===== src/rtl/watch_pkg.sv =====
`default_nettype none
// +----------------------------------------------------------------------------+
// | Package     : watch_pkg                                                    |
// | Description : Shared types and constants for the watch mode/setting        |
// |               controller: state encoding, time-field moduli, edit-select   |
// |               codes, default field widths and small field helpers.         |
// | Revision    : 1.0  initial release                                         |
// +----------------------------------------------------------------------------+
package watch_pkg;

   typedef enum logic [2:0] {
      ST_STOP   = 3'd0,
      ST_RUN    = 3'd1,
      ST_EDIT_H = 3'd2,
      ST_EDIT_M = 3'd3,
      ST_EDIT_S = 3'd4,
      ST_COMMIT = 3'd5
   } state_t;

   localparam int HOURS_PER_DAY = 24;
   localparam int MIN_PER_HOUR  = 60;
   localparam int SEC_PER_MIN   = 60;

   localparam logic [1:0] SEL_NONE = 2'd0;
   localparam logic [1:0] SEL_HOUR = 2'd1;
   localparam logic [1:0] SEL_MIN  = 2'd2;
   localparam logic [1:0] SEL_SEC  = 2'd3;

   localparam int DEF_COUNT_BIT = 30;
   localparam int DEF_SEC_BIT   = 6;
   localparam int DEF_MIN_BIT   = 6;
   localparam int DEF_HOUR_BIT  = 5;

   function automatic logic is_edit(input state_t s);
      return (s == ST_EDIT_H) || (s == ST_EDIT_M) || (s == ST_EDIT_S);
   endfunction

   function automatic logic [1:0] edit_sel_of(input state_t s);
      case (s)
         ST_EDIT_H: return SEL_HOUR;
         ST_EDIT_M: return SEL_MIN;
         ST_EDIT_S: return SEL_SEC;
         default:   return SEL_NONE;
      endcase
   endfunction

   // Out-of-range captured values restart at zero rather than saturating.
   function automatic int clamp_field(input int val, input int modulus);
      return (val >= modulus) ? 0 : val;
   endfunction

   // One wrap-around step of a field; callers guarantee val < modulus.
   function automatic int step_field(input int val, input int modulus, input logic up);
      if (up) begin
         return (val == modulus - 1) ? 0 : val + 1;
      end
      return (val == 0) ? modulus - 1 : val - 1;
   endfunction

endpackage
`default_nettype wire


===== src/rtl/watch_half_tick_gen.sv =====
`default_nettype none
// +----------------------------------------------------------------------------+
// | Module      : watch_half_tick_gen                                          |
// | Description : Half-second prescaler. Counts 0..(freq/2)-1 and on wrap      |
// |               raises tick and toggles blink. clear restarts the phase.     |
// | Ports       : clk, reset (sync, active-low), freq (clk rate in Hz),        |
// |               clear (restart phase, blink=0), tick (wrap this cycle),      |
// |               blink (registered phase flag)                                |
// | Revision    : 1.0  initial release                                         |
// +----------------------------------------------------------------------------+
module watch_half_tick_gen
   import watch_pkg::*;
#(
   parameter int P_COUNT_BIT = DEF_COUNT_BIT
) (
   input  logic                   clk,
   input  logic                   reset,
   input  logic [P_COUNT_BIT-1:0] freq,
   input  logic                   clear,
   output logic                   tick,
   output logic                   blink
);

   logic [P_COUNT_BIT-1:0] half;
   logic [P_COUNT_BIT-1:0] cnt;

   assign half = freq >> 1;

   // ">=" rather than "==" so a smaller freq arriving mid-count wraps on the
   // very next cycle instead of running the counter all the way round.
   assign tick = (half == '0) || (cnt >= half - P_COUNT_BIT'(1));

   always_ff @(posedge clk) begin
      if (!reset) begin
         cnt   <= '0;
         blink <= 1'b0;
      end else if (clear) begin
         cnt   <= '0;
         blink <= 1'b0;
      end else if (tick) begin
         cnt   <= '0;
         blink <= ~blink;
      end else begin
         cnt   <= cnt + P_COUNT_BIT'(1);
      end
   end

endmodule
`default_nettype wire


===== src/rtl/watch_ctrl.sv =====
`default_nettype none
// +----------------------------------------------------------------------------+
// | Module      : watch_ctrl                                                   |
// | Description : Mode/setting controller for the watch datapath. Runs/stops  |
// |               the clock, lets the user edit hour/min/sec and issues a     |
// |               one-cycle load strobe with the edited time.                 |
// | Ports       : clk, reset (sync, active-low), i_freq (clk rate in Hz),      |
// |               i_btn_start/mode/up/down (single-cycle pulses),             |
// |               i_hour/i_min/i_sec (current time), o_run_en, o_load,        |
// |               o_load_hour/min/sec, o_edit_sel, o_blink                    |
// | Revision    : 1.0  initial release                                         |
// +----------------------------------------------------------------------------+
module watch_ctrl
   import watch_pkg::*;
#(
   parameter int P_COUNT_BIT   = DEF_COUNT_BIT,
   parameter int P_SEC_BIT     = DEF_SEC_BIT,
   parameter int P_MIN_BIT     = DEF_MIN_BIT,
   parameter int P_HOUR_BIT    = DEF_HOUR_BIT,
   parameter int P_TIMEOUT_SEC = 10
) (
   input  logic                   clk,
   input  logic                   reset,
   input  logic [P_COUNT_BIT-1:0] i_freq,
   input  logic                   i_btn_start,
   input  logic                   i_btn_mode,
   input  logic                   i_btn_up,
   input  logic                   i_btn_down,
   input  logic [P_SEC_BIT-1:0]   i_sec,
   input  logic [P_MIN_BIT-1:0]   i_min,
   input  logic [P_HOUR_BIT-1:0]  i_hour,
   output logic                   o_run_en,
   output logic                   o_load,
   output logic [P_SEC_BIT-1:0]   o_load_sec,
   output logic [P_MIN_BIT-1:0]   o_load_min,
   output logic [P_HOUR_BIT-1:0]  o_load_hour,
   output logic [1:0]             o_edit_sel,
   output logic                   o_blink
);

   // Two half-ticks per second; 7 bits covers the 1..63 s range.
   localparam int         TO_TICKS = 2 * P_TIMEOUT_SEC;
   localparam logic [6:0] TO_LAST  = 7'(TO_TICKS - 1);

   state_t                state, state_nxt;
   logic [P_HOUR_BIT-1:0] edit_hour, hour_nxt;
   logic [P_MIN_BIT-1:0]  edit_min, min_nxt;
   logic [P_SEC_BIT-1:0]  edit_sec, sec_nxt;
   logic [6:0]            to_cnt;
   logic                  any_btn, cur_edit, nxt_edit;
   logic                  half_tick, timeout_hit, prescale_clr;

   assign any_btn     = i_btn_start | i_btn_mode | i_btn_up | i_btn_down;
   assign cur_edit    = is_edit(state);
   assign nxt_edit    = is_edit(state_nxt);
   assign timeout_hit = cur_edit && !any_btn && half_tick && (to_cnt == TO_LAST);

   // Blink phase restarts on edit entry and on every up/down press; holding
   // it cleared outside edit keeps o_blink at 0 there as a plain register.
   assign prescale_clr = !cur_edit || !nxt_edit || i_btn_up || i_btn_down;

   // The edit registers are the load values; they only matter while o_load=1.
   assign o_load_hour = edit_hour;
   assign o_load_min  = edit_min;
   assign o_load_sec  = edit_sec;

   always_comb begin
      state_nxt = state;
      hour_nxt  = edit_hour;
      min_nxt   = edit_min;
      sec_nxt   = edit_sec;
      case (state)
         ST_STOP, ST_RUN: begin
            if (i_btn_start) begin
               state_nxt = (state == ST_STOP) ? ST_RUN : ST_STOP;
            end else if (i_btn_mode) begin
               state_nxt = ST_EDIT_H;
               hour_nxt  = P_HOUR_BIT'(clamp_field(int'(i_hour), HOURS_PER_DAY));
               min_nxt   = P_MIN_BIT'(clamp_field(int'(i_min), MIN_PER_HOUR));
               sec_nxt   = P_SEC_BIT'(clamp_field(int'(i_sec), SEC_PER_MIN));
            end
         end
         ST_EDIT_H, ST_EDIT_M, ST_EDIT_S: begin
            if (i_btn_start) begin
               state_nxt = ST_STOP;
            end else if (i_btn_mode) begin
               state_nxt = (state == ST_EDIT_H) ? ST_EDIT_M :
                           (state == ST_EDIT_M) ? ST_EDIT_S : ST_COMMIT;
            end else if (i_btn_up ^ i_btn_down) begin
               if (state == ST_EDIT_H) begin
                  hour_nxt = P_HOUR_BIT'(step_field(int'(edit_hour), HOURS_PER_DAY, i_btn_up));
               end else if (state == ST_EDIT_M) begin
                  min_nxt = P_MIN_BIT'(step_field(int'(edit_min), MIN_PER_HOUR, i_btn_up));
               end else begin
                  sec_nxt = P_SEC_BIT'(step_field(int'(edit_sec), SEC_PER_MIN, i_btn_up));
               end
            end else if (timeout_hit) begin
               state_nxt = ST_STOP;
            end
         end
         default: begin
            // COMMIT is a single-cycle state regardless of buttons.
            state_nxt = ST_STOP;
         end
      endcase
   end

   always_ff @(posedge clk) begin
      if (!reset) begin
         state      <= ST_STOP;
         edit_hour  <= '0;
         edit_min   <= '0;
         edit_sec   <= '0;
         to_cnt     <= '0;
         o_run_en   <= 1'b0;
         o_load     <= 1'b0;
         o_edit_sel <= SEL_NONE;
      end else begin
         state     <= state_nxt;
         edit_hour <= hour_nxt;
         edit_min  <= min_nxt;
         edit_sec  <= sec_nxt;
         if (!cur_edit || any_btn) begin
            to_cnt <= '0;
         end else if (half_tick) begin
            to_cnt <= to_cnt + 7'd1;
         end
         // Outputs decode the next state so they line up with the state change.
         o_run_en   <= (state_nxt == ST_RUN);
         o_load     <= (state_nxt == ST_COMMIT);
         o_edit_sel <= edit_sel_of(state_nxt);
      end
   end

   watch_half_tick_gen #(
      .P_COUNT_BIT (P_COUNT_BIT)
   ) u_half_tick (
      .clk   (clk),
      .reset (reset),
      .freq  (i_freq),
      .clear (prescale_clr),
      .tick  (half_tick),
      .blink (o_blink)
   );

endmodule
`default_nettype wire


===== config.mk =====
export PLATFORM = ihp-sg13g2
export DESIGN_NAME = watch_ctrl
export DESIGN_NICKNAME = d
export VERILOG_FILES = /design/src/rtl/watch_pkg.sv /design/src/rtl/watch_half_tick_gen.sv /design/src/rtl/watch_ctrl.sv
export SDC_FILE = /design/constraint.sdc
export NUM_CORES = 1
export LEC_CHECK = 0
export BUFFER_PORTS_ARGS = -buffer_cell sg13g2_buf_4
export CAP_MARGIN = 20
export CORE_MARGIN = 22
export CORE_UTILIZATION = 55
export CTS_CLUSTER_SIZE = 5
export DETAILED_ROUTE_END_ITERATION = 6
export PLACE_DENSITY = 0.73
export SYNTH_ARGS = -nofsm -noshare
export SYNTH_HDL_FRONTEND = slang
export SYNTH_SLANG_ARGS = --single-unit

===== constraint.sdc =====
create_clock -name clk -period 2.67 [get_ports clk]
set_input_delay 0.1335 -clock clk [delete_from_list [all_inputs] [get_ports clk]]
set_output_delay 0.1335 -clock clk [all_outputs]
set_load 0.01 [all_outputs]

===== ihp-sg13g2_excerpts/config.mk =====
# Excerpt of ihp-sg13g2/config.mk
# A value set with ?= is a default, which the design's own settings replace.
export DONT_USE_CELLS += \
sg13g2_lgcp_1 \
sg13g2_sighold \
sg13g2_slgcp_1 \
sg13g2_dfrbp_2
export MIN_ROUTING_LAYER    ?= Metal2
export MAX_ROUTING_LAYER    ?= Metal5

===== ihp-sg13g2_excerpts/tech.lef =====
# Excerpt of ihp-sg13g2/lef/sg13g2_tech.lef
LAYER Metal1
  TYPE ROUTING ;
  DIRECTION HORIZONTAL ;
  PITCH 0.42 ;
  WIDTH 0.16 ;
END Metal1
LAYER Metal2
  TYPE ROUTING ;
  DIRECTION VERTICAL ;
  PITCH 0.48 ;
  WIDTH 0.20 ;
END Metal2
LAYER Metal3
  TYPE ROUTING ;
  DIRECTION HORIZONTAL ;
  PITCH 0.42 ;
  WIDTH 0.20 ;
END Metal3
LAYER Metal4
  TYPE ROUTING ;
  DIRECTION VERTICAL ;
  PITCH 0.48 ;
  WIDTH 0.20 ;
END Metal4
LAYER Metal5
  TYPE ROUTING ;
  DIRECTION HORIZONTAL ;
  PITCH 0.42 ;
  WIDTH 0.20 ;
END Metal5
# Excerpt of ihp-sg13g2/lef/sg13g2_stdcell.lef
SITE CoreSite
  CLASS CORE ;
  SIZE 0.48 BY 3.78 ;
END CoreSite

===== ihp-sg13g2_excerpts/setRC.tcl =====
# Excerpt of ihp-sg13g2/setRC.tcl
# Resistance in kohm and capacitance in pF, per um of wire. Final timing uses extracted values instead.
set_layer_rc -layer Metal2 -resistance 2.53519E-03 -capacitance 1.69121E-04
set_layer_rc -layer Metal3 -resistance 1.54329E-03 -capacitance 1.82832E-04
set_layer_rc -layer Metal4 -resistance 6.31424E-04 -capacitance 1.66454E-04
set_layer_rc -layer Metal5 -resistance 6.84051E-04 -capacitance 8.57431E-05
set_wire_rc -signal -resistance 2.07259E-03 -capacitance 1.73072E-04
set_wire_rc -clock -resistance 2.48603E-03 -capacitance 1.44812E-04

===== ihp-sg13g2_excerpts/cells.lib =====
/* Parts of the Liberty data used for synthesis and timing (excerpt, values as in the source). It
   holds, for a selection of cell families, the type with the most instances after synthesis (run
   1). Some cells of the worst setup path after layout (run 1) are included. Delay tables are given
   for some arcs of that path, cut to the rows and columns near its slews and loads. Of an arc's
   conditions, only those that set its delay on the path are kept. Further tables are examples, with
   their first few index points only. Other cells, attributes and tables are omitted. */
/* ihp-sg13g2/lib/sg13g2_stdcell_typ_1p20V_25C.lib */
library (sg13g2_stdcell_typ_1p20V_25C) {
  delay_model : table_lookup;
  capacitive_load_unit (1,pf);
  leakage_power_unit : "1pW";
  time_unit : "1ns";
  voltage_unit : "1V";
  nom_temperature : 25;
  nom_voltage : 1.2;
  operating_conditions (sg13g2_stdcell_typ_1p20V_25C) {
    process : 1;
    temperature : 25;
    voltage : 1.2;
  }
  lu_table_template (TIMING_DELAY_7x7ds1) {
    variable_1 : input_net_transition;
    variable_2 : total_output_net_capacitance;
  }
  power_lut_template (passive_POWER_7x1ds1) {
    variable_1 : input_transition_time;
  }
  cell (sg13g2_and4_1) {
    area : 14.5152;
    pin (X) {
      direction : "output";
      function : "(A*B*C*D)";
      timing () {
        related_pin : "B";
        timing_sense : positive_unate;
        timing_type : combinational;
        cell_rise (TIMING_DELAY_7x7ds1) {
          index_1 ("0.0966, 0.174");
          index_2 ("0.001, 0.0234");
          values ( \
            "0.157046, 0.240545", \
            "0.18056, 0.26552" \
          );
        }
      }
    }
    pin (A) {
      direction : "input";
      capacitance : 0.00236977;
      rise_capacitance : 0.0023564;
      fall_capacitance : 0.00238314;
    }
    pin (B) {
      direction : "input";
      capacitance : 0.00249579;
      rise_capacitance : 0.00253026;
      fall_capacitance : 0.00246131;
    }
    pin (C) {
      direction : "input";
      capacitance : 0.00249119;
      rise_capacitance : 0.00253497;
      fall_capacitance : 0.00244741;
    }
    pin (D) {
      direction : "input";
      capacitance : 0.00249915;
      rise_capacitance : 0.00255237;
      fall_capacitance : 0.00244592;
    }
  }
  cell (sg13g2_dfrbpq_1) {
    area : 48.9888;
    cell_leakage_power : 510.516;
    pin (Q) {
      direction : "output";
      function : "IQ";
      timing () {
        related_pin : "CLK";
        timing_sense : non_unate;
        timing_type : rising_edge;
        cell_rise (TIMING_DELAY_7x7ds1) {
          index_1 ("0.0186, 0.0966");
          index_2 ("0.0234, 0.039");
          values ( \
            "0.221556, 0.264872", \
            "0.259702, 0.303134" \
          );
        }
      }
    }
    pin (CLK) {
      direction : "input";
      capacitance : 0.00276968;
      rise_capacitance : 0.00296935;
      fall_capacitance : 0.00253673;
      internal_power () {
        rise_power (passive_POWER_7x1ds1) {
          index_1 ("0.0186, 0.0966, 0.174");
          values ( \
            "0.0110468, 0.0106605, 0.0106869" \
          );
        }
      }
    }
    pin (D) {
      direction : "input";
      capacitance : 0.00141962;
      rise_capacitance : 0.00140953;
      fall_capacitance : 0.00142972;
    }
    pin (RESET_B) {
      direction : "input";
      capacitance : 0.00508666;
      rise_capacitance : 0.00509659;
      fall_capacitance : 0.00507838;
    }
    ff (IQ,IQN) {
      clear : "RESET_B'";
      clocked_on : "CLK";
      next_state : "D";
    }
  }
  cell (sg13g2_nand4_1) {
    area : 10.8864;
    pin (Y) {
      direction : "output";
      function : "!(A*B*C*D)";
      timing () {
        related_pin : "D";
        timing_sense : negative_unate;
        timing_type : combinational;
        cell_fall (TIMING_DELAY_7x7ds1) {
          index_1 ("0.0966, 0.174, 0.3294");
          index_2 ("0.001, 0.0234");
          values ( \
            "0.108794, 0.289985", \
            "0.1265, 0.313436", \
            "0.15249, 0.354015" \
          );
        }
      }
    }
    pin (A) {
      direction : "input";
      capacitance : 0.00287103;
      rise_capacitance : 0.00290247;
      fall_capacitance : 0.00283958;
    }
    pin (B) {
      direction : "input";
      capacitance : 0.00301034;
      rise_capacitance : 0.00310698;
      fall_capacitance : 0.00291369;
    }
    pin (C) {
      direction : "input";
      capacitance : 0.00302907;
      rise_capacitance : 0.00313842;
      fall_capacitance : 0.00291972;
    }
    pin (D) {
      direction : "input";
      capacitance : 0.00299934;
      rise_capacitance : 0.00312127;
      fall_capacitance : 0.00287742;
    }
  }
  cell (sg13g2_nor2_1) {
    area : 7.2576;
    cell_leakage_power : 82.9235;
    pin (Y) {
      direction : "output";
      function : "!(A+B)";
    }
    pin (A) {
      direction : "input";
      capacitance : 0.00304068;
      rise_capacitance : 0.00301218;
      fall_capacitance : 0.00306918;
    }
    pin (B) {
      direction : "input";
      capacitance : 0.00291906;
      rise_capacitance : 0.00299277;
      fall_capacitance : 0.00284534;
    }
  }
  cell (sg13g2_nor3_2) {
    area : 16.3296;
    pin (Y) {
      direction : "output";
      function : "!(A+B+C)";
      timing () {
        related_pin : "C";
        timing_sense : negative_unate;
        timing_type : combinational;
        cell_rise (TIMING_DELAY_7x7ds1) {
          index_1 ("0.174, 0.3294");
          index_2 ("0.001, 0.0468");
          values ( \
            "0.0837911, 0.313448", \
            "0.103388, 0.372808" \
          );
        }
      }
    }
    pin (A) {
      direction : "input";
      capacitance : 0.00575969;
      rise_capacitance : 0.00569391;
      fall_capacitance : 0.00582547;
    }
    pin (B) {
      direction : "input";
      capacitance : 0.0057518;
      rise_capacitance : 0.00575015;
      fall_capacitance : 0.00575344;
    }
    pin (C) {
      direction : "input";
      capacitance : 0.00557185;
      rise_capacitance : 0.00574315;
      fall_capacitance : 0.00540054;
    }
  }
  cell (sg13g2_o21ai_1) {
    area : 9.072;
    cell_leakage_power : 126.64;
    pin (Y) {
      direction : "output";
      function : "!((A1+A2)*B1)";
    }
    pin (A1) {
      direction : "input";
      capacitance : 0.00337155;
      rise_capacitance : 0.00346418;
      fall_capacitance : 0.00327892;
    }
    pin (A2) {
      direction : "input";
      capacitance : 0.0033406;
      rise_capacitance : 0.00352754;
      fall_capacitance : 0.00315366;
    }
    pin (B1) {
      direction : "input";
      capacitance : 0.00320963;
      rise_capacitance : 0.00329962;
      fall_capacitance : 0.00311964;
    }
  }
  cell (sg13g2_xor2_1) {
    area : 14.5152;
    pin (X) {
      direction : "output";
      function : "(A^B)";
      timing () {
        related_pin : "B";
        timing_sense : positive_unate;
        timing_type : combinational;
        when : "!A";
        cell_fall (TIMING_DELAY_7x7ds1) {
          index_1 ("0.0186, 0.0966");
          index_2 ("0.001, 0.0234");
          values ( \
            "0.0809645, 0.141876", \
            "0.112178, 0.174534" \
          );
        }
      }
    }
    pin (A) {
      direction : "input";
      capacitance : 0.00574527;
      rise_capacitance : 0.00581365;
      fall_capacitance : 0.00567688;
    }
    pin (B) {
      direction : "input";
      capacitance : 0.00513561;
      rise_capacitance : 0.00521677;
      fall_capacitance : 0.00505445;
    }
  }
}

## Word-level counts from Yosys, hierarchy flattened

Cells that the tools add are included.

- Bits in registers: 62
- Word-level logic and storage cells: 147

- Eq/ne operators: 22
- Muxes and demuxes: 67
- Reduce and logical (&&, ||, !) cells: 29
- Bitwise operators: 6
- Add/subtract/negate cells: 9
- Magnitude comparators: 4

Operators with widths:

| operator | count |
|---|---|
| $mux W6 | 24 |
| $mux W5 | 11 |
| $add A30 B1 Y30 const B | 1 |
| $ge A30 B30 Y1 | 1 |
| $logic_not A30 Y1 | 1 |
| $sub A29 B1 Y30 const B | 1 |
| $pmux W6 S2 | 2 |
| $mux W3 | 7 |
| $mux W1 | 20 |
| $ne A2 B2 Y1 const B | 9 |
| $reduce_and A8 Y1 | 2 |
| $add A6 B1 Y6 const B | 2 |
| $eq A3 B2 Y1 const B | 4 |
| $eq A6 B4 Y1 const B | 2 |
| $ge A6 B6 Y1 const B | 2 |
| $logic_not A6 Y1 | 2 |
| $sub A6 B1 Y6 const B | 2 |
| $pmux W5 S2 | 1 |
| $eq A3 B3 Y1 const B | 3 |
| $logic_or A1 B1 Y1 | 9 |
| $add A7 B1 Y7 const B | 1 |
| $eq A7 B5 Y1 const B | 1 |
| $reduce_and A7 Y1 | 1 |
| $eq A3 B1 Y1 const B | 2 |
| 16 further kinds | 26 |

## Depth between registers and ports, before layout

Gate-level depths: netlist (run 1).

- Word-level depth: 20
- Depth in mapped cells: 16
- Depth with buffers taken out: 11

## Cells and area by module

From an unflattened synthesis (run 1), not the netlist that was laid out.

- Cell total of the unflattened synthesis: 759
- Area, all modules: 10,185.4 µm²

Modules (own cells, without submodules):

| module | sequential area each (µm²) | area each (µm²) | times used | cells an instance |
|---|---|---|---|---|
| watch_half_tick_gen | 1,518.7 | 5,869.2 | 1 | 443 |
| watch_ctrl | 1,518.7 | 4,316.1 | 1 | 316 |

## Worst setup path after synthesis (run 1)

Ideal clock, no wire load.

- Path kind: register -> register
- Start: register u_half_tick.cnt[1]
- End: register u_half_tick.cnt[28]
- Setup time: 121 ps
- Buffers on the path: 5
- Arrival: 2,196 ps
- Period minus slack after synthesis: 2,318 ps
- Path slack: 352 ps
- Required time: 2,549 ps
- Cell stages (with the launch flop): 17
- Cell sequence: dfrbpq_1 > buf_2 > and4_1 > buf_2 > nand4_1 > nor3_2 > and4_1 > buf_2 > and4_1 > buf_2 > and4_1 > and3_1 > buf_1 > and4_1 > nand3_1 > xor2_1 > nor2_1

- Cells in the longest elaborated chain, start to end: 17
- Elaborated cells on any way between the ends: 20
- Those cells by class: add/sub (1); order compare (1); eq/ne (3); mux (5); reduce/logical (10)

Ends and longest elaborated chain:

| item | line | RTL |
|---|---|---|
| from (decl) | watch_half_tick_gen.sv:25 | `logic [P_COUNT_BIT-1:0] cnt;` |
| from (signal assigned) | watch_half_tick_gen.sv:44 | `cnt <= cnt + P_COUNT_BIT'(1);` |
| $ge A30 B30 Y1 | watch_half_tick_gen.sv:31 | `assign tick = (half == '0) \|\| (cnt >= half - P_COUNT_BIT'(1));` |
| $logic_or A1 B1 Y1 | watch_half_tick_gen.sv:31 |  |
| $logic_and A1 B1 Y1 (2 in series) | watch_ctrl.sv:56 | `assign timeout_hit = cur_edit && !any_btn && half_tick && (to_cnt == TO_LAST);` |
| $mux W3 | watch_ctrl.sv:97 | `end else if (timeout_hit) begin` |
| $mux W3 | watch_ctrl.sv:89 | `end else if (i_btn_up ^ i_btn_down) begin` |
| $mux W3 | watch_ctrl.sv:86 | `end else if (i_btn_mode) begin` |
| $mux W3 | watch_ctrl.sv:84 | `if (i_btn_start) begin` |
| $pmux W3 S2 | watch_ctrl.sv:72 | `case (state)` |
| $eq A3 B2 Y1 | watch_pkg.sv:35 | `return (s == ST_EDIT_H) \|\| (s == ST_EDIT_M) \|\| (s == ST_EDIT_S);` |
| $logic_or A1 B1 Y1 (2 in series) | watch_pkg.sv:35 |  |
| $logic_not A1 Y1 | watch_ctrl.sv:60 | `assign prescale_clr = !cur_edit \|\| !nxt_edit \|\| i_btn_up \|\| i_btn_down;` |
| $logic_or A1 B1 Y1 (3 in series) | watch_ctrl.sv:60 |  |
| $reduce_or A3 Y1 (no source line) | n/a |  |

Parallel ways exist; a longest one is shown, timed or not.
A chain may end at the register's enable or synchronous reset.

## Worst setup path after layout (run 1)

Same ends and word-level chain as after synthesis.

## Cells and area after synthesis (run 1), for the excerpt's cell types

Instances and area:

| library cell | count | total area (µm²) |
|---|---|---|
| nor2_1 | 85 | 616.9 |
| o21ai_1 | 71 | 644.1 |
| dfrbpq_1 | 62 | 3,037.3 |
| xor2_1 | 18 | 261.3 |
| nand4_1 | 18 | 196.0 |
| and4_1 | 7 | 101.6 |
| nor3_2 | 2 | 32.7 |
| other types (27) | 469 | 4,493.1 |
| total | 732 | 9,382.9 |

## Worst setup path after layout (run 1), arc by arc

Loads are pin plus wire capacitance. Wire resistance can move a delay away from a plain table lookup.

- Path kind: register -> register
- Clock arrival at the launching flip-flop: 0.3212 ns

Arc by arc:

| library cell | arc | transitions | input wire delay (ns) | slew at the input (ns) | load capacitance (pF) | cell delay (ns) |
|---|---|---|---|---|---|---|
| dfrbpq_1 | CLK to Q | rise to rise | 0.0000 | 0.0324 | 0.0338 | 0.2568 |
| and4_1 | B to X | rise to rise | 0.0006 | 0.1423 | 0.0226 | 0.2518 |
| nand4_1 | D to Y | rise to fall | 0.0004 | 0.1146 | 0.0171 | 0.2438 |
| nor3_2 | C to Y | fall to rise | 0.0001 | 0.2246 | 0.0267 | 0.2260 |
| and4_1 | D to X | rise to rise | 0.0006 | 0.2177 | 0.0085 | 0.2254 |
| and4_1 | C to X | rise to rise | 0.0001 | 0.0593 | 0.0204 | 0.2226 |
| and4_1 | D to X | rise to rise | 0.0003 | 0.1073 | 0.0144 | 0.2204 |
| and3_1 | C to X | rise to rise | 0.0001 | 0.0822 | 0.0242 | 0.2045 |
| and4_1 | D to X | rise to rise | 0.0006 | 0.1105 | 0.0182 | 0.2352 |
| nand3_1 | C to Y | rise to fall | 0.0003 | 0.0977 | 0.0055 | 0.1115 |
| xor2_1 | B to X | fall to fall | 0.0000 | 0.0872 | 0.0033 | 0.1148 |
| nor2_1 | B to Y | fall to rise | 0.0000 | 0.0518 | 0.0017 | 0.0494 |

- Arrival: 2.6864 ns
- Required time: 2.8706 ns
- Path slack: 0.1842 ns

==> run_results.csv, run 1 <==
group,metric,value,unit
timing,timing.hold.ws,0.0427,ns
worst_setup_path,arrival,2.69,ns
grt,number_of_global_route_vias_before_repair,5035,
drt,wl,19200,um
yosys,synthDistinctLibCells,34,
worst_setup_path,reg2reg_depth,11,
power,design_power_total,2.30,mW
timing,timing.max_slew.rel_slack,81.6,%
power,total_leakage_power,410,nW
drt,wl_per_cell,22.4,um
status,failed_checks,"max-fanout violations",
drt,drc_errors_left,0,
clocking,tritoncts_clock_tree,"done",
final_layout,final_layout_size_suffix_gt1_share,11.9,%
yosys,synth.area.top_cells,"dfrbpq_1 (32%), o21ai_1 (6.9%), nor2_1 (6.6%)",
worst_hold_path,worstHoldPathType,"in2reg",
worst_setup_path,timing.reg2reg.setup_slack,0.18,ns
die,placeableCoreArea,16700,um^2
yosys,number_of_instances_in_the_synthesized_netlist,732,
worst_setup_path,critical_path.startpoint_type,"flop",
drt,route.detailed.vias_per_inst,6.23,
worst_setup_path,worst_r2r_endpoint,"u_half_tick.cnt[28]",
timing,drv_slew,0,
grt,antenna_violations_before_repair,0,
drt,dr.first_iter.drc_count,389,
placement,dpl.hpwl,15500,um
die,dieWidth,175,um
worst_setup_path,crit_buf_inv,0,
yosys,synth.yosys.warnings,1,
clocking,insertion_delay,0.33,ns
grt,track_usage,8.52,%
drt,drt_pre_antenna_iters,4,
grt,global_route.overflow_total,0,
worst_setup_path,cp_max_fo,7,
worst_setup_path,crit_required,2.87,ns
final_layout,area_growth_synth_to_finish,17.8,%
power,p_per_area,208,nW/um^2
timing,slew_at_the_pin_with_the_worst_max_slew_slack,0.461,ns
die,core.rowCount,34,
worst_setup_path,cell_with_the_biggest_individual_delay_on_the_critical_path,"dfrbpq_1",
die,initial_core_util,56.1,%
worst_setup_path,cp_cell_sequence,"and4_1, nand4_1, nor3_2, and4_1, and4_1, and4_1, and3_1, and4_1, nand3_1, xor2_1, nor2_1",
worst_setup_path,worst_setup_path_startpoint,"u_half_tick.cnt[1]",
drt,metal2_wirelength,10400,um
yosys,cell_area_synth,9380,um^2
die,number_of_well_taps,0,
yosys,synth_commonest_cells,"nor2_1 (85), o21ai_1 (71), dfrbpq_1 (62)",
status,outcome,"finished with violations",
final_layout,layout.filler_cells,872,
yosys,synth.ff_latch_count,62,
worst_setup_path,crit_path_end,"u_half_tick.cnt[28]",
timing,final.setup_skew,0.00895,ns
grt,grt_max_degree,17,
timing,finalSetupViolations,0,
worst_setup_path,cp-end-kind,"flop",
placement,placed_cell_area,10600,um^2
clocking,cts.path.max_buffers,2,
clocking,cts_post_setup_buffers_inserted,0,
grt,grt_first_pass_wirelength,31100,um
worst_setup_path,cpMostUsedCell,"and4_1",
yosys,synth_area_leader_cell,"dfrbpq_1",
die,io-pin-count,75,
power,vdd_ir_drop_max,0.00328,V
clocking,cts-root-buf,"buf_4",
clocking,resize_count_post_cts,0,
timing,final_hold_viol_count,0,
timing,drv_fanout,1,
drt,detailroute.via_count,5329,
yosys,synth.yosys.seq_area_share,32.4,%
clocking,number_of_buffers_inserted_for_hold_repair_after_clock_tree_synthesis,1,
timing,period_minus_slack,2.49,ns
drt,metal3_wirelength,7780,um
clocking,cts.sinks,62,
clocking,cts-htree-levels,4,
worst_setup_path,cp_top_family,"simple AND/OR/NAND/NOR gates",
die,floorplan.die_area,30500,um^2
timing,rsz_0062_raised_after_global_routing,"no",
timing,fmaxAchievable,0.402,GHz
yosys,yosysTopAreaCellShare,32.4,%
die,fp.dieH,175,um
yosys,synth_ff_type,"dfrbpq_1",
final_layout,antennaDiodeCount,0,
worst_setup_path,critPathMaxStageDelay,0.26,ns
yosys,avgSynthCellArea,12.8,um^2
worst_setup_path,setup.worst_path.class,"reg2reg",
timing,layout_worst_path_cycle_share,93.1,%
placement,numPortBuffers,73,
placement,finalWeightedCongestion,0.528,
clocking,clkTransAtPathRegs,0.03,ns
final_layout,finalNetCount,909,
worst_setup_path,timing.critical_path.depth,11,
drt,wl_metal4,959,um
job,max-cap-violations,0,
worst_setup_path,crit-reg2reg-launch,"u_half_tick.cnt[1]",
clocking,number_of_cts_inserted_buffers,17,
yosys,synth.most_common_cell,"nor2_1",
drt,antenna_violating_nets_post_route,0,
final_layout,final_standard_cell_area_without_fillers,11100,um^2
==> power by group <==
part / switching, mW / internal (mW)
combinational: 0.146 / 0.124
clock: 0.273 / 0.452
sequential: 0.0193 / 1.28
==> worst reg2reg max path, stage by stage (launching register included) <==
cell and delay [ns]:
dfrbpq_1 0.26, and4_1 0.25, nand4_1 0.24, nor3_2 0.23
and4_1 0.23, and4_1 0.22, and4_1 0.22, and3_1 0.20
and4_1 0.24, nand3_1 0.11, xor2_1 0.11, nor2_1 0.05
==> metrics by stage <==
step	setup slack (ns)	utilization (%)	std cells	setup TNS, ns
floorplan	0.352	-	793	0
global placement	0.126	63.6	836	0
detailed placement	-0.0565	63.6	836	-0.840
CTS	0.204	66.1	856	0
global route	0.0284	66.1	856	0
finish	0.184	66.1	856	0
==> worst min-delay path by stage <==
stage	start	endpoint	slack, ns	depth (start not counted)
2_1_floorplan	i_sec[3]	o_load_sec[3]	0.28	2
3_3_place_gp	to_cnt[6]	to_cnt[6]	0.31	2
3_5_place_dp	to_cnt[6]	to_cnt[6]	0.31	2
4_1_cts	i_min[3]	o_load_min[3]	0.03	3
5_1_grt	i_sec[1]	o_load_sec[1]	0.03	3
6_report	i_min[3]	o_load_min[3]	0.04	3
==> sequential cells by signal, indices dropped and copies added (netlist names) <==
| name | count |
|---|---|
| to_cnt | 7 |
| o_edit_sel | 2 |
| o_run_en | 1 |
| state | 3 |
| u_half_tick.cnt | 30 |
| o_load_sec | 6 |
| o_load | 1 |
| o_load_min | 6 |
| u_half_tick.blink | 1 |
| o_load_hour | 5 |
==> logic make-up (layout without fill, tap and decap cells) <==
kind of cell	count (synthesis)	in the layout	share of synthesized area, %
flops	62	62	32.4
other cells	2	63	0.155
compound gates	172	172	18.2
simple gates	321	321	31.3
buf+inv	114	177	8.39
xor+xnor	59	59	9.13
mux	2	2	0.387
==> layer usage <==
metal   vias to the layer above  global-route usage, %  share of wire, %
Metal3                      202                   12.0                41
Metal4                        3                 0.0594               5.0
Metal1                     2757                      -                 -
Metal5                        -                      0              0.12
Metal2                     2367                   23.4                54
==> cell usage in the layout (no fill, tap or decap), drive strengths merged, types with 17 or more instances in the layout <==
master,instances
a21oi,50
a22oi,31
buf,129
dfrbpq,62
inv,47
nand2,54
nand3,28
nand4,18
nor2,85
nor2b,17
nor3,34
o21ai,71
tiehi,62
xnor2,41
xor2,18
==> final cells by class <==
type	count	area (um^2)	share of cell area, %
timing repair buffer	113	1370	12.4
inverter	45	245	2.22
sequential	62	3040	27.5
tie	63	457	4.14
multi-input combinational	554	5540	50.2
clock inverter	2	10.9	0.0985
clock buffer	17	392	3.55
No activity file was read; power rests on OpenSTA's default activity.
==> run 2, diff against run 1 <==
ABC_AREA = 1   (was default)
CTS_BUF_LIST = sg13g2_buf_8   (was default)
PLACE_DENSITY = 0.74   (was 0.73)
==> run_results.csv, run 2 <==
group,metric,value,unit
status,outcome,"finished with violations",
status,failed_checks,"max-fanout violations, negative setup slack",
worst_setup_path,setup.worst_path.class,"in2reg",
yosys,synth.most_common_cell,"nand2_1",
yosys,synth.yosys.seq_area_share,36.6,%
die,number_of_well_taps,0,
final_layout,mostFrequentLayoutCell,"nand2_1",
power,design_power_total,2.36,mW
yosys,synth_commonest_cells,"nand2_1 (132), inv_1 (100), nor2_1 (72)",
timing,layout_worst_path_cycle_share,108,%
worst_setup_path,crit-reg2reg-launch,"u_half_tick.cnt[0]",
yosys,synth_area_leader_cell,"dfrbpq_1",
final_layout,largest_register_ff_count,30,
die,dieWidth,167,um
worst_setup_path,crit_required,2.77,ns
clocking,tritoncts_clock_tree,"done",
worst_setup_path,crit_path_end,"u_half_tick.cnt[14]",
final_layout,final_layout_size_suffix_gt1_share,18.8,%
job,max-cap-violations,0,
grt,grt_max_degree,17,
placement,dpl_worst_slack,-0.449,ns
timing,period_minus_slack,2.88,ns
clocking,number_of_cts_inserted_buffers,17,
yosys,synth.yosys.warnings,1,
drt,drt_pre_antenna_iters,5,
grt,antenna_violations_before_repair,0,
timing,setup_tns_final,-5.74,ns
drt,detailroute.via_count,4705,
placement,numPortBuffers,73,
final_layout,largest_register,"u_half_tick.cnt",
yosys,synthDistinctLibCells,31,
timing,final_hold_viol_count,0,
die,placeableCoreArea,14800,um^2
final_layout,reg.largest.list,"u_half_tick.cnt: 30 flops, to_cnt: 7 flops",
final_layout,area_growth_synth_to_finish,36.4,%
power,total_leakage_power,295,nW
die,floorplan.die_area,27800,um^2
worst_setup_path,arrival,2.98,ns
timing,slew_at_the_pin_with_the_worst_max_slew_slack,0.260,ns
timing,drv_slew,0,
placement,finalWeightedCongestion,0.516,
clocking,cts.sinks,62,
yosys,number_of_instances_in_the_synthesized_netlist,672,
grt,track_usage,8.02,%
yosys,synth.area.top_cells,"dfrbpq_1 (37%), nand2_1 (12%), xnor2_1 (6.8%)",
power,vdd_ir_drop_max,0.00582,V
yosys,synth.ff_latch_count,62,
clocking,number_of_buffers_inserted_for_hold_repair_after_clock_tree_synthesis,0,
drt,drc_errors_left,0,
grt,global_route.overflow_total,0,
drt,antenna_violating_nets_post_route,0,
worst_setup_path,worst_r2r_endpoint,"u_half_tick.cnt[28]",
yosys,cell_area_synth,8300,um^2
yosys,avgSynthCellArea,12.3,um^2
placement,dpl.hpwl,13100,um
timing,postLayoutSetupSlackWorst,-0.212,ns
worst_setup_path,cp-end-kind,"flop",
final_layout,fin_util,76.5,%
clocking,cts-htree-levels,4,
timing,rsz_0062_raised_after_global_routing,"yes",
die,initial_core_util,56.1,%
die,fp.dieH,167,um
worst_setup_path,reg2reg_depth,25,
timing,drv_fanout,1,
power,p_per_area,208,nW/um^2
drt,wl_per_cell,18.0,um
final_layout,finalNetCount,970,
worst_setup_path,critical_path.startpoint_type,"input pin",
timing,finalSetupViolations,31,
worst_hold_path,worstHoldPathType,"in2reg",
die,io-pin-count,75,
yosys,synth_ff_type,"dfrbpq_1",
grt,grt_first_pass_wirelength,26700,um
clocking,cts.path.max_buffers,2,
grt,number_of_global_route_vias_before_repair,4678,
clocking,clkTransAtPathRegs,0.03,ns
clocking,cts-root-buf,"buf_8",
drt,route.detailed.vias_per_inst,5.13,
worst_setup_path,cp_max_fo,8,
final_layout,final_standard_cell_area_without_fillers,11300,um^2
timing,final.setup_skew,0.00321,ns
die,core.rowCount,32,
final_layout,layout.cells.most_common_list,"nand2_1 (117), inv_1 (96), buf_1 (89)",
worst_setup_path,timing.reg2reg.setup_slack,0.04,ns
final_layout,antennaDiodeCount,0,
yosys,yosysTopAreaCellShare,36.6,%
timing,timing.max_slew.rel_slack,89.6,%
placement,placed_cell_area,10400,um^2
clocking,insertion_delay,0.22,ns
drt,dr.first_iter.drc_count,211,
worst_setup_path,worst_setup_path_startpoint,"i_freq[1]",
drt,wl,16500,um
timing,fmaxAchievable,0.347,GHz
==> run 2: cell types whose count changed after synthesis, moves of 11 or more <==
cell / delta
nand2_1: +79
inv_1: +55
buf_1: -51
o21ai_1: -42
nor2b_1: +15
a22oi_1: -14
nor2_1: -13
nor2b_2: +11
==> run 2: power by group <==
part | internal [mW] | switching [mW]
sequential | 1.30 | 0.0244
clock | 0.464 | 0.257
combinational | 0.147 | 0.169
==> run 2: logic make-up after synthesis <==
kind of cell | after synthesis | synth area share, %
AOI/OAI and AO/OA | 104 | 12.5
xor gates and xnor gates | 48 | 8.40
buffers and inverters | 112 | 7.96
DFF | 62 | 36.6
other | 2 | 0.175
and+or+nand+nor | 344 | 34.4
==> run 2: stage by stage <==
step,std cells,hold slack (ns)
5_1_grt,917,0.103
3_3_place_gp,883,0.296
6_report,917,0.103
2_1_floorplan,733,0.275
4_1_cts,909,0.0896
3_5_place_dp,883,0.298
==> run 2: critical path: stages <==
cell and delay (ns):
buf_16 0.06, nor2_2 0.06, nand4_1 0.17, nor3_2 0.14, nand4_1 0.18, nor3_2 0.12
nand4_1 0.16, nor3_2 0.15, nand3_1 0.14, nor2b_2 0.11, nand3_1 0.14, nor2_2 0.11
nor2_1 0.06, buf_1 0.08, a21oi_2 0.07, nor2b_1 0.12, nor3_2 0.05, nand2_1 0.05
nand2_2 0.08, nand2_2 0.08, a21oi_2 0.08, nor2_2 0.07, nand3_1 0.12, nand2_1 0.07
nand3_1 0.11, buf_8 0.14, buf_16 0.09, nor2b_2 0.05
==> run 2: layout make-up <==
| type | count | area, um^2 |
|---|---|---|
| clock buffers | 17 | 401 |
| clock inverters | 2 | 10.9 |
| fillers | 668 | 3480 |
| inverters | 100 | 573 |
| multi-input cells | 496 | 4770 |
| flip-flops and latches | 62 | 3040 |
| tie cells | 63 | 457 |
| repair buffers | 177 | 2070 |
==> run 2: per-layer routing <==
metal | track usage [%] | wire (um)
Metal5 | 0 | 0
Metal3 | 11.5 | 6310
Metal4 | 0 | 315
Metal2 | 21.8 | 9860
==> run 2: repair_timing <==
item / CTS / global route
setup buffers: 7 / 10
endpoints found under the setup margin: 35 / 42
pin swaps: 7 / 10
resized for setup: 21 / 45
==> run 2: how the worst min path moves through the flow <==
stage / startpoint / slack (ns) / to / depth (start not counted)
after detailed placement: to_cnt[3] / 0.30 / to_cnt[3] / 2
final: reset / 0.10 / o_load_sec[0] / 3
after CTS: reset / 0.09 / o_load_sec[0] / 3
after floorplan: i_hour[1] / 0.28 / o_load_hour[1] / 2
after global placement: to_cnt[6] / 0.30 / to_cnt[6] / 2
after global routing: reset / 0.10 / o_load_sec[2] / 3
==> run 3, diff against run 2 <==
TNS_END_PERCENT = 50   (was default)
==> run_results.csv, run 3 (synthesis gave the netlist of run 2 again) <==
group,metric,value,unit
worst_hold_path,hold_start,"reset",
worst_setup_path,cell_with_the_biggest_individual_delay_on_the_critical_path,"nand4_1",
timing,final_hold_viol_count,0,
grt,track_usage,8.07,%
final_layout,layout.filler_cells,693,
final_layout,multi_input_area,4710,um^2
timing,setup_tns_final,-3.52,ns
worst_setup_path,setup.worst_path.class,"in2reg",
die,fp.dieH,167,um
worst_setup_path,worst_r2r_endpoint,"u_half_tick.cnt[28]",
worst_setup_path,cp-end-kind,"flop",
grt,antenna_violations_before_repair,0,
final_layout,largest_register,"u_half_tick.cnt",
worst_setup_path,worst_setup_path_startpoint,"i_freq[1]",
grt,grt_max_degree,17,
timing,postLayoutSetupSlackWorst,-0.137,ns
timing,drv_fanout,1,
clocking,number_of_buffers_inserted_for_hold_repair_after_clock_tree_synthesis,0,
job,max-cap-violations,0,
die,core.rowCount,32,
worst_setup_path,crit_required,2.77,ns
die,floorplan.die_area,27800,um^2
grt,global_route.overflow_total,0,
die,io-pin-count,75,
die,number_of_well_taps,0,
clocking,number_of_cts_inserted_buffers,17,
clocking,cts-htree-levels,4,
worst_setup_path,cp_max_fo,7,
power,total_leakage_power,301,nW
timing,timing.hold.ws,0.111,ns
final_layout,area_growth_synth_to_finish,33.8,%
drt,wl_metal4,438,um
status,outcome,"finished with violations",
worst_setup_path,critPathMaxStageDelay,0.17,ns
timing,period_minus_slack,2.81,ns
drt,dr.first_iter.drc_count,200,
grt,number_of_global_route_vias_before_repair,4736,
timing,drv_slew,0,
drt,wl,16100,um
worst_setup_path,crit-reg2reg-launch,"u_half_tick.cnt[2]",
placement,finalWeightedCongestion,0.513,
drt,highest_layer,"Metal4",
drt,wl_per_cell,17.7,um
final_layout,mostFrequentLayoutCell,"nand2_1",
timing,final.setup_skew,0.00391,ns
placement,numPortBuffers,73,
drt,metal2_wirelength,9260,um
power,design_power_total,2.36,mW
drt,drc_errors_left,0,
final_layout,sequential_standard_cell_area,3040,um^2
die,initial_core_util,56.1,%
final_layout,largest_register_ff_count,30,
placement,dpl.hpwl,13000,um
worst_setup_path,critical_path.startpoint_type,"input pin",
worst_setup_path,timing.reg2reg.setup_slack,0.03,ns
clocking,clkTransAtPathRegs,0.03,ns
drt,metal3_wirelength,6380,um
timing,rsz_0062_raised_after_global_routing,"yes",
worst_setup_path,reg2reg_depth,25,
timing,fmaxAchievable,0.356,GHz
final_layout,final_standard_cell_area_without_fillers,11100,um^2
power,vdd_ir_drop_max,0.00474,V
worst_hold_path,min_to,"o_load_sec[3]",
final_layout,reg.largest.list,"u_half_tick.cnt: 30 flops, to_cnt: 7 flops",
grt,grt_first_pass_wirelength,27200,um
clocking,tritoncts_clock_tree,"done",
clocking,cts.sinks,62,
final_layout,layout.cells.most_common_list,"nand2_1 (123), inv_1 (99), buf_1 (85)",
drt,antenna_violating_nets_post_route,0,
clocking,cts-root-buf,"buf_8",
placement,placed_cell_area,10300,um^2
power,p_per_area,212,nW/um^2
drt,detailroute.via_count,4737,
status,failed_checks,"max-fanout violations, negative setup slack",
final_layout,antennaDiodeCount,0,
timing,layout_worst_path_cycle_share,105,%
worst_setup_path,arrival,2.90,ns
timing,slew_at_the_pin_with_the_worst_max_slew_slack,0.388,ns
drt,route.detailed.vias_per_inst,5.22,
worst_hold_path,holdPathStages,3,
timing,finalSetupViolations,30,
final_layout,finalNetCount,960,
die,placeableCoreArea,14800,um^2
clocking,cts.path.max_buffers,2,
die,dieWidth,167,um
clocking,insertion_delay,0.22,ns
final_layout,final_layout_size_suffix_gt1_share,16.4,%
final_layout,fin_util,75.0,%
worst_hold_path,worstHoldPathType,"in2reg",
timing,timing.max_slew.rel_slack,84.5,%
drt,drt_pre_antenna_iters,4,
[run 3: cell types whose count changed in the layout (fill, tap and decap cells not counted), sizes merged]
cell / delta
buf: -10
[run 3: worst max-delay path: cells and delay by family]
kind | cells | cell delay (ns)
simple gates | 23 | 2.23
buf+inv | 5 | 0.45
compound gates | 1 | 0.11
[run 3: area by class of cell]
| type | count | area share [%] |
|---|---|---|
| inverter | 100 | 4.95 |
| tie | 63 | 4.12 |
| sequential | 62 | 27.3 |
| clock inverter | 2 | 0.0980 |
| timing repair buffer | 167 | 17.5 |
| clock buffer | 17 | 3.61 |
| multi-input combinational | 496 | 42.4 |
[run 3: worst max path at each step]
stage,depth (start not counted),end,slack [ns]
after floorplan,28,u_half_tick.cnt[26],-0.30
after global placement,28,u_half_tick.cnt[4],-0.24
after detailed placement,35,u_half_tick.cnt[2],-0.37
after CTS,29,u_half_tick.cnt[2],-0.06
after global routing,29,u_half_tick.cnt[3],-0.47
final,29,u_half_tick.cnt[22],-0.14
[run 3: report_power, final]
| part | switching [mW] | internal (mW) |
|---|---|---|
| Sequential | 0.0238 | 1.30 |
| Combinational | 0.165 | 0.143 |
| Clock | 0.261 | 0.464 |
| Total | 0.450 | 1.90 |
[run 3: metrics by stage]
step	instances	setup WS (ns)
floorplan	733	-0.303
global placement	875	-0.244
detailed placement	875	-0.375
CTS	909	-0.0600
global route	907	-0.474
finish	907	-0.137
[run 3: timing repair]
item / in CTS / in global routing
pin swaps: 3 / 1
setup buffers: 15 / 3
gates resized for setup: 15 / 26
endpoints found under the setup margin: 32 / 42
[run 3: metal layers]
metal / GRT usage (%) / up-vias
Metal5: 0 / -
Metal3: 11.5 / 96
Metal4: 0 / 0
Metal1: - / 2630
Metal2: 22.1 / 2011
